File: src/rtl/alu_result_framer_pkg.sv
// Shared types and constants for the ALU result framer: FSM states, byte width
// and the status byte layout.
package alu_frame_pkg;

  localparam int BYTE_W         = 8;
  localparam int STAT_CARRY_BIT = 0;
  localparam logic [BYTE_W-1:0] STAT_BYTE_BASE = 8'h00;

  typedef enum logic [1:0] {
    IDLE = 2'd0,
    DATA = 2'd1,
    STAT = 2'd2
  } frame_state_e;

  function automatic logic [BYTE_W-1:0] status_byte(input logic carry);
    logic [BYTE_W-1:0] b;
    b                 = STAT_BYTE_BASE;
    b[STAT_CARRY_BIT] = carry;
    return b;
  endfunction

endpackage

File: src/rtl/alu_result_framer_if.sv
// Byte-wide TX stream with valid/ready handshake between the framer and its consumer.
interface alu_result_framer_if;
  import alu_frame_pkg::*;

  logic [BYTE_W-1:0] tx_data;
  logic              tx_valid;
  logic              tx_ready;

  modport master (output tx_data, output tx_valid, input tx_ready);
  modport slave  (input tx_data, input tx_valid, output tx_ready);

endinterface

File: src/rtl/alu_result_framer.sv
// Captures an ALU result on each rising edge of res_valid and streams it out
// LSB byte first, optionally followed by a carry status byte.
module alu_result_framer
  import alu_frame_pkg::*;
#(
  parameter int RES_WIDTH   = 32,
  parameter bit SEND_STATUS = 1'b1
) (
  input  logic                 clk,
  input  logic                 rst,
  input  logic [RES_WIDTH-1:0] res_data,
  input  logic                 res_carry,
  input  logic                 res_valid,
  input  logic                 clr_ovr,
  alu_result_framer_if.master  tx,
  output logic                 busy,
  output logic                 frame_done,
  output logic                 overrun
);

  localparam int NBYTES = RES_WIDTH / BYTE_W;
  localparam int CNT_W  = (NBYTES > 1) ? $clog2(NBYTES) : 1;
  localparam logic [CNT_W-1:0] LAST_IDX = CNT_W'(NBYTES - 1);

  frame_state_e        state_r, next_state_s;
  logic [CNT_W-1:0]    cnt_r, cnt_s, next_idx_s;
  logic [RES_WIDTH-1:0] capture_r, capture_s;
  logic                carry_r, carry_s;
  logic                valid_q_r;
  logic [BYTE_W-1:0]   tx_data_r, tx_data_s;
  logic                tx_valid_r, tx_valid_s;
  logic                frame_done_r, frame_done_s;
  logic                overrun_r, overrun_s;
  logic                busy_r;
  logic                rise_s, xfer_s, last_s;

  assign rise_s     = res_valid & ~valid_q_r;
  assign xfer_s     = tx_valid_r & tx.tx_ready;
  assign last_s     = (cnt_r == LAST_IDX);
  assign next_idx_s = cnt_r + CNT_W'(1);

  // State register
  always_ff @(posedge clk) begin
    if (rst) begin
      state_r <= IDLE;
    end else begin
      state_r <= next_state_s;
    end
  end

  // Next-state decode
  always_comb begin
    next_state_s = state_r;
    case (state_r)
      IDLE: begin
        if (rise_s) next_state_s = DATA;
        else        next_state_s = IDLE;
      end
      DATA: begin
        if (xfer_s && last_s) next_state_s = SEND_STATUS ? STAT : IDLE;
        else                  next_state_s = DATA;
      end
      STAT: begin
        if (xfer_s) next_state_s = IDLE;
        else        next_state_s = STAT;
      end
      default: next_state_s = IDLE;
    endcase
  end

  // Next values for the datapath and registered outputs
  always_comb begin
    tx_data_s    = tx_data_r;
    tx_valid_s   = tx_valid_r;
    frame_done_s = 1'b0;
    cnt_s        = cnt_r;
    capture_s    = capture_r;
    carry_s      = carry_r;
    case (state_r)
      IDLE: begin
        if (rise_s) begin
          capture_s  = res_data;
          carry_s    = res_carry;
          tx_data_s  = res_data[BYTE_W-1:0];
          tx_valid_s = 1'b1;
          cnt_s      = '0;
        end else begin
          tx_data_s  = '0;
          tx_valid_s = 1'b0;
        end
      end
      DATA: begin
        if (xfer_s && !last_s) begin
          cnt_s     = next_idx_s;
          tx_data_s = capture_r[next_idx_s*BYTE_W +: BYTE_W];
        end else if (xfer_s && SEND_STATUS) begin
          tx_data_s = status_byte(carry_r);
        end else if (xfer_s) begin
          tx_data_s    = '0;
          tx_valid_s   = 1'b0;
          frame_done_s = 1'b1;
        end else begin
          tx_data_s  = tx_data_r;
          tx_valid_s = tx_valid_r;
        end
      end
      STAT: begin
        if (xfer_s) begin
          tx_data_s    = '0;
          tx_valid_s   = 1'b0;
          frame_done_s = 1'b1;
        end else begin
          tx_data_s  = tx_data_r;
          tx_valid_s = tx_valid_r;
        end
      end
      default: begin
        tx_data_s  = '0;
        tx_valid_s = 1'b0;
      end
    endcase
  end

  // A rise outside IDLE drops the result; a new drop beats a same-cycle clear
  always_comb begin
    if (rise_s && (state_r != IDLE)) overrun_s = 1'b1;
    else if (clr_ovr)                overrun_s = 1'b0;
    else                             overrun_s = overrun_r;
  end

  // Datapath and output registers
  always_ff @(posedge clk) begin
    if (rst) begin
      tx_data_r    <= '0;
      tx_valid_r   <= 1'b0;
      frame_done_r <= 1'b0;
      overrun_r    <= 1'b0;
      busy_r       <= 1'b0;
      cnt_r        <= '0;
      capture_r    <= '0;
      carry_r      <= 1'b0;
      valid_q_r    <= 1'b0;
    end else begin
      tx_data_r    <= tx_data_s;
      tx_valid_r   <= tx_valid_s;
      frame_done_r <= frame_done_s;
      overrun_r    <= overrun_s;
      busy_r       <= (next_state_s != IDLE);
      cnt_r        <= cnt_s;
      capture_r    <= capture_s;
      carry_r      <= carry_s;
      valid_q_r    <= res_valid;
    end
  end

  assign tx.tx_data  = tx_data_r;
  assign tx.tx_valid = tx_valid_r;
  assign busy        = busy_r;
  assign frame_done  = frame_done_r;
  assign overrun     = overrun_r;

endmodule

File: src/flat_wrapper.sv
// flat-port wrapper written by rule: the top's interface ports become plain ports
module alu_result_framer_flat import alu_frame_pkg::*;
#(
  parameter int RES_WIDTH   = 32,
  parameter bit SEND_STATUS = 1'b1
)
  (clk, rst, res_data, res_carry, res_valid, clr_ovr, busy, frame_done, overrun, tx_tx_data, tx_tx_valid, tx_tx_ready);
  alu_result_framer_if tx_i ();
  input  logic clk;
  input  logic rst;
  input  logic [RES_WIDTH-1:0] res_data;
  input  logic res_carry;
  input  logic res_valid;
  input  logic clr_ovr;
  output logic busy;
  output logic frame_done;
  output logic overrun;
  output wire logic [$bits(tx_i.tx_data)-1:0] tx_tx_data;
  output wire logic [$bits(tx_i.tx_valid)-1:0] tx_tx_valid;
  input wire logic [$bits(tx_i.tx_ready)-1:0] tx_tx_ready;
  assign tx_tx_data = tx_i.tx_data;
  assign tx_tx_valid = tx_i.tx_valid;
  assign tx_i.tx_ready = tx_tx_ready;
  alu_result_framer #(.RES_WIDTH(RES_WIDTH), .SEND_STATUS(SEND_STATUS)) u_core (.clk(clk), .rst(rst), .res_data(res_data), .res_carry(res_carry), .res_valid(res_valid), .clr_ovr(clr_ovr), .tx(tx_i), .busy(busy), .frame_done(frame_done), .overrun(overrun));
endmodule
File: config.mk
export PLATFORM = ihp-sg13g2
export DESIGN_NAME = alu_result_framer_flat
export DESIGN_NICKNAME = d
export VERILOG_FILES = /design/src/rtl/alu_result_framer_pkg.sv /design/src/rtl/alu_result_framer_if.sv /design/src/rtl/alu_result_framer.sv /design/src/flat_wrapper.sv
export SDC_FILE = /design/constraint.sdc
export NUM_CORES = 1
export LEC_CHECK = 0
export ABC_AREA = 1
export ABC_CLOCK_PERIOD_IN_PS = 1300
export BUFFER_PORTS_ARGS = -buffer_cell sg13g2_buf_1
export CORE_ASPECT_RATIO = 0.5
export CORE_UTILIZATION = 37
export CTS_CLUSTER_DIAMETER = 80
export DETAILED_ROUTE_END_ITERATION = 12
export PLACE_DENSITY = 0.63
export SYNTH_ARGS = -nofsm -noshare
export SYNTH_HDL_FRONTEND = slang
export SYNTH_SLANG_ARGS = --single-unit
File: constraint.sdc
create_clock -name clk -period 1.3 [get_ports clk]
set_input_delay 0.195 -clock clk [delete_from_list [all_inputs] [get_ports clk]]
set_output_delay 0.195 -clock clk [all_outputs]
set_load 0.005 [all_outputs]
==> Yosys cells after proc, flatten, opt, wreduce, memory -nomap -nowiden <==
Cells that the tools add are included.
{ "op_classes": {"n_mux": 18, "shift": 1, "reduce_logical": 14, "eq_ne": 7, "bitwise": 5, "n_addsub": 1} }
{ "op_table": {"columns": ["cell", "count"], "rows": [
  ["8-bit two-way mux", 4],
  ["32-bit by 6-bit indexed part select with 8-bit output", 1],
  ["8-bit case mux with 3 select lines", 1],
  ["2-bit two-way mux", 4],
  ["2-bit nonzero test", 4],
  ["1-bit two-way mux", 6],
  ["2-bit by 1-bit != test with 1-bit output (second input constant)", 3],
  ["2-bit case mux with 3 select lines", 1],
  ["2-bit AND reduction", 3],
  ["2-bit equality test (second input constant)", 2],
  ["2-bit case mux with 2 select lines", 1],
  ["1-bit logical AND", 3],
  ["3-bit by 1-bit != test with 1-bit output (second input constant)", 1],
  ["1-bit inverter", 3],
  ["1-bit case mux with 3 select lines", 1],
  ["3-bit AND reduction", 1],
  ["2-bit by 1-bit adder with 2-bit output (second input constant)", 1],
  ["1-bit AND", 2],
  ["2-bit by 1-bit equality test with 1-bit output (second input constant)", 1],
  ["2-bit zero test", 1],
  ["2-bit OR reduction", 1],
  ["1-bit zero test", 1]
]} }
{ "word_totals": {"word_cells": 56, "input_bits": 38, "ff_bits": 50} }

==> Longest topological paths before layout <==
Gate-level depths: netlist (run 1).
{ "logic_depth": {"depth_word": 5, "ltp_mapped": 8, "depth_no_buf": 7} }

==> Least setup slack after synthesis (run 1) <==
OpenSTA, ideal clock, no wires.
{ "synth_path": {"kind": "register to register", "start": "register u_core.state_r[0]", "end": "register u_core.tx_data_r[6] (netlist: u_core.tx.tx_data[6])", "t_required_ns": 1.182, "setup_slack_ns": 0.475, "setup_ns": 0.118, "arrival_time_ns": 0.707, "path_stages_with_launch": 8, "cell_sequence": "dfrbpq_1 nor2_2 nand2_2 buf_8 nor2b_2 nor2_1 nor2b_1 nor2b_2"} }
{ "synth_via": {"elab_chain_cells": 3, "word_cells_on_any_way": 7, "cone_classes": "4 x eq/ne; 1 x mux; 2 x reduce/logical"} }
{ "synth_rtl": {"columns": ["element", "line_no", "text"], "rows": [
  ["start, declared", "alu_result_framer.sv:25", "frame_state_e state_r, next_state_s;"],
  ["start signal, assigned", "alu_result_framer.sv:47", "state_r <= next_state_s;"],
  ["2-bit by 1-bit equality test with 1-bit output or 2-bit equality test (tied branches)", "alu_result_framer.sv:79", "case (state_r)"],
  ["3-bit by 1-bit != test with 1-bit output (no line) or 2-bit by 1-bit != test with 1-bit output (tied branches)", null, null],
  ["2-bit AND reduction (no line)", null, null],
  ["end signal, assigned", "alu_result_framer.sv:144", "tx_data_r <= tx_data_s;"],
  ["end, declared", "alu_result_framer.sv:30", "logic [BYTE_W-1:0] tx_data_r, tx_data_s;"]
]} }
Parallel ways exist; a longest one is shown, timed or not.
A chain may end at the register's enable or synchronous reset.

==> Final worst setup path (run 1) <==
{ "layout_path": {"start": "register u_core.cnt_r[0]", "end": "register u_core.tx_data_r[2] (netlist: u_core.tx.tx_data[2])"} }
{ "layout_via": {"elab_chain_cells": 5, "word_cells_on_any_way": 9, "cone_classes": "1 x add/sub; 2 x eq/ne; 1 x shift; 2 x mux; 3 x reduce/logical"} }
{ "layout_rtl": {"columns": ["element", "line_no", "text"], "rows": [
  ["start, declared", "alu_result_framer.sv:26", "logic [CNT_W-1:0] cnt_r, cnt_s, next_idx_s;"],
  ["start signal, assigned", "alu_result_framer.sv:149", "cnt_r <= cnt_s;"],
  ["branches (longest 5 deep; another with 2-bit by 1-bit adder with 2-bit output)", null, null]
]} }
Several ways; the timed one is not identified.

==> metrics.txt, run 1 <==
WP data required=about 1.4 ns; DP HPWL=between 6000 and 7000 um; Synth Warn #=1; Iter 0 DRT Violations=100; sw frac=17.8%; Psw=0.614 mW; Die Y=115 um; Post-Syn Instances=314; clock power share=26.2%; Worst-Skew Late Latency=0.17 ns; Pint=between 2 and 3 mW; vias per inst=4.95; Metal4 routed WL=54 um; CP arrival=1.16 ns; Total Power=3.46 mW; Max clock buf depth=2; clock slew at the register clock pins of the worst setup and hold paths=approximately 0.03 ns; placed instance area=5350 um2; CP Cell Sequence=buf_2, buf_1, nand3_1, nand2_1, nor2_1, nor2_1, nor2b_1, nor2b_2; DR pass1 iterations=4; Logic pwr share=9.5%; Post-CTS Resized=0; Yosys reg bits=49; fmax=0.908 GHz; chip width=194 um; Final Hold Fails=0; wire length on Metal3=4260 um; global-route wire length before repair=around 14000 um; CTS tree=done; pre-CTS WS=0.186 ns; max-fanout violation count=0; Tapcells=0; CP startpoint kind=flop; vias in the first global route=about 2400; area grow syn2layout=19.2%; setup ws final=0.199 ns; Total Nets Final=473; RSZ-0062 raised after global routing=no; Flop pwr share=64.3%; Post-Layout Cell Count=440; Most common cell on crit path=nor2_1; Min-Delay Path Class=primary input to flop; Post-CTS Setup Inserts=0; Post-Route Setup TNS=0 ns; kind of critical path=flop to flop; share of cells above drive strength 1=6.59%; ant diodes=0; CTS root buf=buf_8; status=finished, final reports clean; GPL Wtd Cong=0.485; post-route DRC violation count=0; Final ANT Viol Nets=0; Post-Syn Area=~4700 um2; Syn Area/Cell=about 15 um2; detail-routed net length per standard cell=between 15 and 20 um; die area=around 22000 um2; initial antenna violation count=0; Hold WS=0.179 ns; pin count of the biggest net entering global routing=9; dpl cells=424; cts bufs inserted=9; drt total wl=8420 um; post-layout min period=1.10 ns; Final setup violation count=0; VDD IR max=roughly 5.6 mV; Seq/Total Area, Yosys=51.1%; max-cap violations=0; total number of vias=2177; GRT overflow=0; period utilization=~85%; Setup Skew=0.00113 ns; Synth cell types=23; global router's overall resource usage=~5.4%; I/O pin total=50; core area=12000 um2; Max Slew Vio Count=0; row count=20; final core occ=~47%; PortBufs=49; CP endpoint kind=flop; Critical Path Max Stage Delay=0.26 ns; pwr dens=617 nW/um2; total clock sinks=around 50; relative slew slack=between 90 and 100%; leakage=417 nW; WL Metal2=between 4000 and 5000 um; Worst Path Max Fanout=8; # H-tree levels=3; design area=between 5000 and 6000 um2; Initial Util=39.1%; Post-CTS Hold Fix Bufs=0; worst-margin pin slew=0.171 ns; Worst path slowest cell=dfrbpq_1
## per-layer routing
layer	GRT usage, %	part of all wire [%]	vias up
Metal2	12.2	49	914
Metal4	0	0.64	0
Metal5	0	0	-
Metal1	-	-	1245
Metal3	9.82	51	18
## layout make-up
class	count	area, um2
fillers	750	6410
flip-flops and latches	49	2400
multi-input cells	202	1750
repair buffers	80	591
tie cells	49	356
inverters	44	249
clock buffers	9	212
clock inverters	7	38.1
## sequential cells by signal, indices dropped and copies added (netlist names)
register	count
u_core.carry_r	1
u_core.capture_r	31
u_core.cnt_r	2
u_core.state_r	2
u_core.frame_done	1
u_core.busy	1
u_core.overrun	1
u_core.valid_q_r	1
u_core.tx.tx_data	8
u_core.tx.tx_valid	1
## cell families (layout without fill, tap and decap cells)
group | Yosys count | count (layout) | share of synthesized area [%]
buffers and inverters | 62 | 140 | 11.4
and+or+nand+nor | 128 | 128 | 22.8
DFF | 49 | 49 | 51.1
AOI/OAI and AO/OA | 74 | 74 | 14.6
other | 1 | 49 | 0.154
## placed cells by master, fill, tap and decap left out, types with 9 or more instances in the layout
| cell | n |
|---|---|
| buf_1 | 77 |
| dfrbpq_1 | 49 |
| tiehi | 49 |
| inv_1 | 48 |
| a21oi_1 | 45 |
| nor2_1 | 35 |
| nand2_1 | 33 |
| nand3_1 | 27 |
| o21ai_1 | 26 |
| nor2b_1 | 16 |
| buf_8 | 9 |
## synth_stat cells
cell type	n	area share (%)
nand3_1	27	5.2
inv_1	41	4.7
nor2b_1	16	3.1
a21oi_1	45	8.7
nor2b_2	5	1.4
inv_2	2	0.31
inv_4	1	0.23
nor2_2	5	1.2
a221oi_1	1	0.31
buf_1	4	0.62
o21ai_1	26	5.0
dfrbpq_1	49	51
a21oi_2	1	0.31
tiehi	1	0.15
buf_2	3	0.58
buf_8	8	4.0
nand2b_1	3	0.58
buf_4	3	0.93
nor2_1	35	5.4
nor3_1	1	0.19
nand2_1	33	5.1
a22oi_1	1	0.23
nand2_2	3	0.69
## power by group through the flow
stage / registers (mW) / clock network [mW] / logic, mW
after floorplan: 2.23 / 0 / 0.255
after global placement: 2.24 / 0 / 0.329
after detailed placement: 2.24 / 0 / 0.330
after CTS: 2.22 / 0.931 / 0.333
after global routing: 2.23 / 0.988 / 0.385
final: 2.22 / 0.906 / 0.328
## critical path: cells and delay by family, from the launching register on
kind	cells	cell delay, ns
buffers and inverters	2	0.31
DFF	1	0.26
and+or+nand+nor	6	0.41
## path summary, 6_finish.rpt
| check | endpoint | startpoint | cells after the start | slack, ns |
|---|---|---|---|---|
| worst max-delay path | u_core.tx.tx_data[2]$_SDFFE_PP0P_ | u_core.cnt_r[0]$_SDFFE_PP0P_ | 8 | 0.20 |
| worst min-delay path | u_core.valid_q_r$_SDFF_PP0_ | res_valid | 3 | 0.18 |
| worst max register to register | u_core.tx.tx_data[2]$_SDFFE_PP0P_ | u_core.cnt_r[0]$_SDFFE_PP0P_ | 8 | 0.20 |
| worst min register to register | u_core.capture_r[15]$_SDFFE_PP0P_ | u_core.capture_r[15]$_SDFFE_PP0P_ | 2 | 0.28 |
(Power assumes the default switching activity.)
==> run 2, diff against run 1 <==
--- a/config.mk
+++ b/config.mk
@@ -6,13 +6,13 @@
 export NUM_CORES = 1
 export LEC_CHECK = 0
 export ABC_AREA = 1
-export ABC_CLOCK_PERIOD_IN_PS = 1300
+export ABC_CLOCK_PERIOD_IN_PS = 900
 export BUFFER_PORTS_ARGS = -buffer_cell sg13g2_buf_1
 export CORE_ASPECT_RATIO = 0.5
 export CORE_UTILIZATION = 37
 export CTS_CLUSTER_DIAMETER = 80
 export DETAILED_ROUTE_END_ITERATION = 12
-export PLACE_DENSITY = 0.63
+export PLACE_DENSITY = 0.66
 export SYNTH_ARGS = -nofsm -noshare
 export SYNTH_HDL_FRONTEND = slang
 export SYNTH_SLANG_ARGS = --single-unit
==> constraint.sdc (replaced) <==
create_clock -name clk -period 0.9 [get_ports clk]
set_input_delay 0.135 -clock clk [delete_from_list [all_inputs] [get_ports clk]]
set_output_delay 0.135 -clock clk [all_outputs]
set_load 0.005 [all_outputs]
==> run 2 against run 1 <==
The flow now finishes with violations (negative setup slack). Clock power up 47%. Final cell count up 8.9%. Maximum frequency up 21%. Non-clock buffer count up 39. Total power up 52%. Global-route usage up 0.63 points. Cell area up 14%. Worst hold slack worse by 0.070 ns. Largest cell class unchanged.
==> metrics.txt, run 2 (synthesized netlist as in run 1, its figures left out) <==
status=finished, violations left (was finished, final reports clean); failing checks=negative setup slack; area grow syn2layout=35.8% (was 19.2%); CP startpoint kind=flop (unchanged); kind of critical path=flop to flop (unchanged); sw frac=18.6% (was 17.8%); Min-Delay Path Class=primary input to flop (unchanged); global-route wire length before repair=15000 um (was 13700 um); Worst Path Max Fanout=6 (was 8); share of cells above drive strength 1=18.2% (was 6.59%); Metal2 Usage GRT=14.6% (was 12.2%); commonest non-fill, non-tap cell in the layout=buf_1 (unchanged); global router's overall resource usage=6.07% (was 5.44%); Worst path slowest cell=dfrbpq_2 (was dfrbpq_1); die area=22300 um2 (unchanged); Post-Route Setup TNS=-0.0301 ns (was 0 ns); Setup Skew=0.00194 ns (was 0.00113 ns); core area=12000 um2 (unchanged); row count=20 (unchanged); design area=6380 um2 (was 5600 um2); placed instance area=5690 um2 (was 5350 um2); Pint=4.27 mW (was 2.84 mW); Logic pwr share=13.2% (was 9.5%); Iter 0 DRT Violations=81 (was 100); CP arrival=0.97 ns (was 1.16 ns); Initial Util=39.1% (unchanged); RSZ-0062 raised after global routing=yes (was no); WP data required=0.96 ns (was 1.36 ns); I/O pin total=50 (unchanged); total clock sinks=49 (unchanged); relative slew slack=94.1% (was 93.2%); DP HPWL=7370 um (was 6910 um); register area=2410 um2 (was 2400 um2); multi-input logic area=1870 um2 (was 1750 um2); Max Slew Vio Count=0 (unchanged); Fillers=721 (was 750); global route hottest layer=Metal2 (unchanged); CTS tree=done (unchanged); drt total wl=9580 um (was 8420 um); fmax=1.10 GHz (was 0.908 GHz); GRT overflow=0 (unchanged); Post-CTS Hold Fix Bufs=0 (unchanged); CP Cell Sequence=nor2_2, nand2_2, buf_8, buf_4, nor2b_2, buf_1, a21oi_1, nor2_1 (was buf_2, buf_1, nand3_1, nand2_1, nor2_1, nor2_1, nor2b_1, nor2b_2); pwr dens=821 nW/um2 (was 617 nW/um2); Worst-Skew Late Latency=0.18 ns (was 0.17 ns); detail-routed net length per standard cell=20.0 um (was 19.1 um); worst-margin pin slew=0.149 ns (was 0.171 ns); Total Nets Final=512 (was 473); post-layout min period=0.911 ns (was 1.10 ns); clock slew at the register clock pins of the worst setup and hold paths=0.03 ns (about the same); Final Hold Fails=0 (unchanged); VDD IR max=6.77 mV (was 5.58 mV); commonest non-fill, non-tap cells in the layout=buf_1 (90), tiehi (49), inv_1 (47), dfrbpq_1 (44), a21oi_1 (35) (was buf_1 (77), dfrbpq_1 (49), tiehi (49), inv_1 (48), a21oi_1 (45)); post-route DRC violation count=0 (unchanged); PortBufs=49 (unchanged); DR pass1 iterations=4 (unchanged); Critical Path Max Stage Delay=0.20 ns (was 0.26 ns); period utilization=101% (was 84.7%); Metal4 usage=0% (unchanged); max-cap violations=0 (unchanged); Flop pwr share=61.4% (was 64.3%); Max clock buf depth=2 (unchanged); Psw=0.974 mW (was 0.614 mW); Reg with most FFs=u_core.capture_r (unchanged); Post-Layout Cell Count=479 (was 440); max-fanout violation count=0 (unchanged); chip width=194 um (unchanged); total number of vias=2322 (was 2177); vias per inst=4.85 (was 4.95); Final setup violation count=5 (was 0); dpl cells=445 (was 424); GPL Wtd Cong=0.471 (was 0.485); pin count of the biggest net entering global routing=9 (unchanged); Final ANT Viol Nets=0 (unchanged); CTS root buf=buf_8 (unchanged); clock power share=25.3% (was 26.2%); leakage=382 nW (was 417 nW); max reg flops=31 (unchanged); initial antenna violation count=0 (unchanged); Tapcells=0 (unchanged); # H-tree levels=3 (unchanged); Die Y=115 um (unchanged); setup ws final=-0.0113 ns (was 0.199 ns); ant diodes=0 (unchanged); CP endpoint kind=flop (unchanged); vias in the first global route=2454 (was 2378); GR Metal3 Demand/Resource=10.2% (was 9.82%); cts bufs inserted=9 (unchanged); final core occ=53.1% (was 46.6%)
run 2: changes by cell type in the layout (fill, tap and decap cells not counted), sizes merged:
| cell | previous run | this run |
|---|---|---|
| buf | 89 | 128 |
run 2: metrics by stage:
stage               hold slack [ns]  total power [mW]  worst slack, ns
finish                        0.109              5.24          -0.0113
global route                  0.100              5.46          -0.0948
CTS                           0.100              5.18         -0.00649
detailed placement            0.280              3.80          -0.0473
global placement              0.280              3.80          -0.0519
floorplan                     0.220              3.59           0.0747
run 2: cell type report:
| type | count | share of cell area, % |
|---|---|---|
| sequential | 49 | 37.8 |
| multi-input combinational | 202 | 29.3 |
| timing repair buffer | 119 | 19.5 |
| tie | 49 | 5.57 |
| inverter | 44 | 3.92 |
| clock buffer | 9 | 3.33 |
| clock inverter | 7 | 0.597 |
run 2: worst max-delay path, delay by kind of cell (launching register included):
| family | cells | cell delay (ns) |
|---|---|---|
| and+or+nand+nor | 4 | 0.28 |
| buffers and inverters | 3 | 0.28 |
| AOI/OAI and AO/OA | 1 | 0.03 |
| DFF | 1 | 0.20 |
run 2: power groups by stage:
stage               sequential, mW  clock, mW  combinational (mW)
floorplan                     3.22          0               0.368
global placement              3.24          0               0.552
detailed placement            3.25          0               0.556
global route                  3.23       1.46               0.776
finish                        3.22       1.33               0.692
CTS                           3.22       1.36               0.600
run 2: per-layer routing:
metal	wire length [um]	vias to the layer above
Metal2	5000	978
Metal1	-	1321
Metal5	0	-
Metal3	4460	23
Metal4	122	0
run 2: path summary, 6_finish.rpt:
kind	start	endpoint	slack, ns	cells after the start
hold reg to reg	u_core.capture_r[11]$_SDFFE_PP0P_	u_core.capture_r[11]$_SDFFE_PP0P_	0.29	2
hold / removal	res_valid	u_core.valid_q_r$_SDFF_PP0_	0.11	3
setup / recovery	u_core.state_r[0]$_SDFF_PP0_	u_core.capture_r[7]$_SDFFE_PP0P_	-0.01	8
setup reg to reg	u_core.state_r[0]$_SDFF_PP0_	u_core.capture_r[7]$_SDFFE_PP0P_	-0.01	8
run 2: what timing repair did:
| item | CTS | global route |
|---|---|---|
| gates cloned | 0 | 0 |
| pin swaps | 4 | 12 |
| endpoints found under the hold margin | 0 | 0 |
| setup buffers | 6 | 13 |
| resized for setup | 14 | 36 |
| setup endpoints to repair | 29 | 37 |
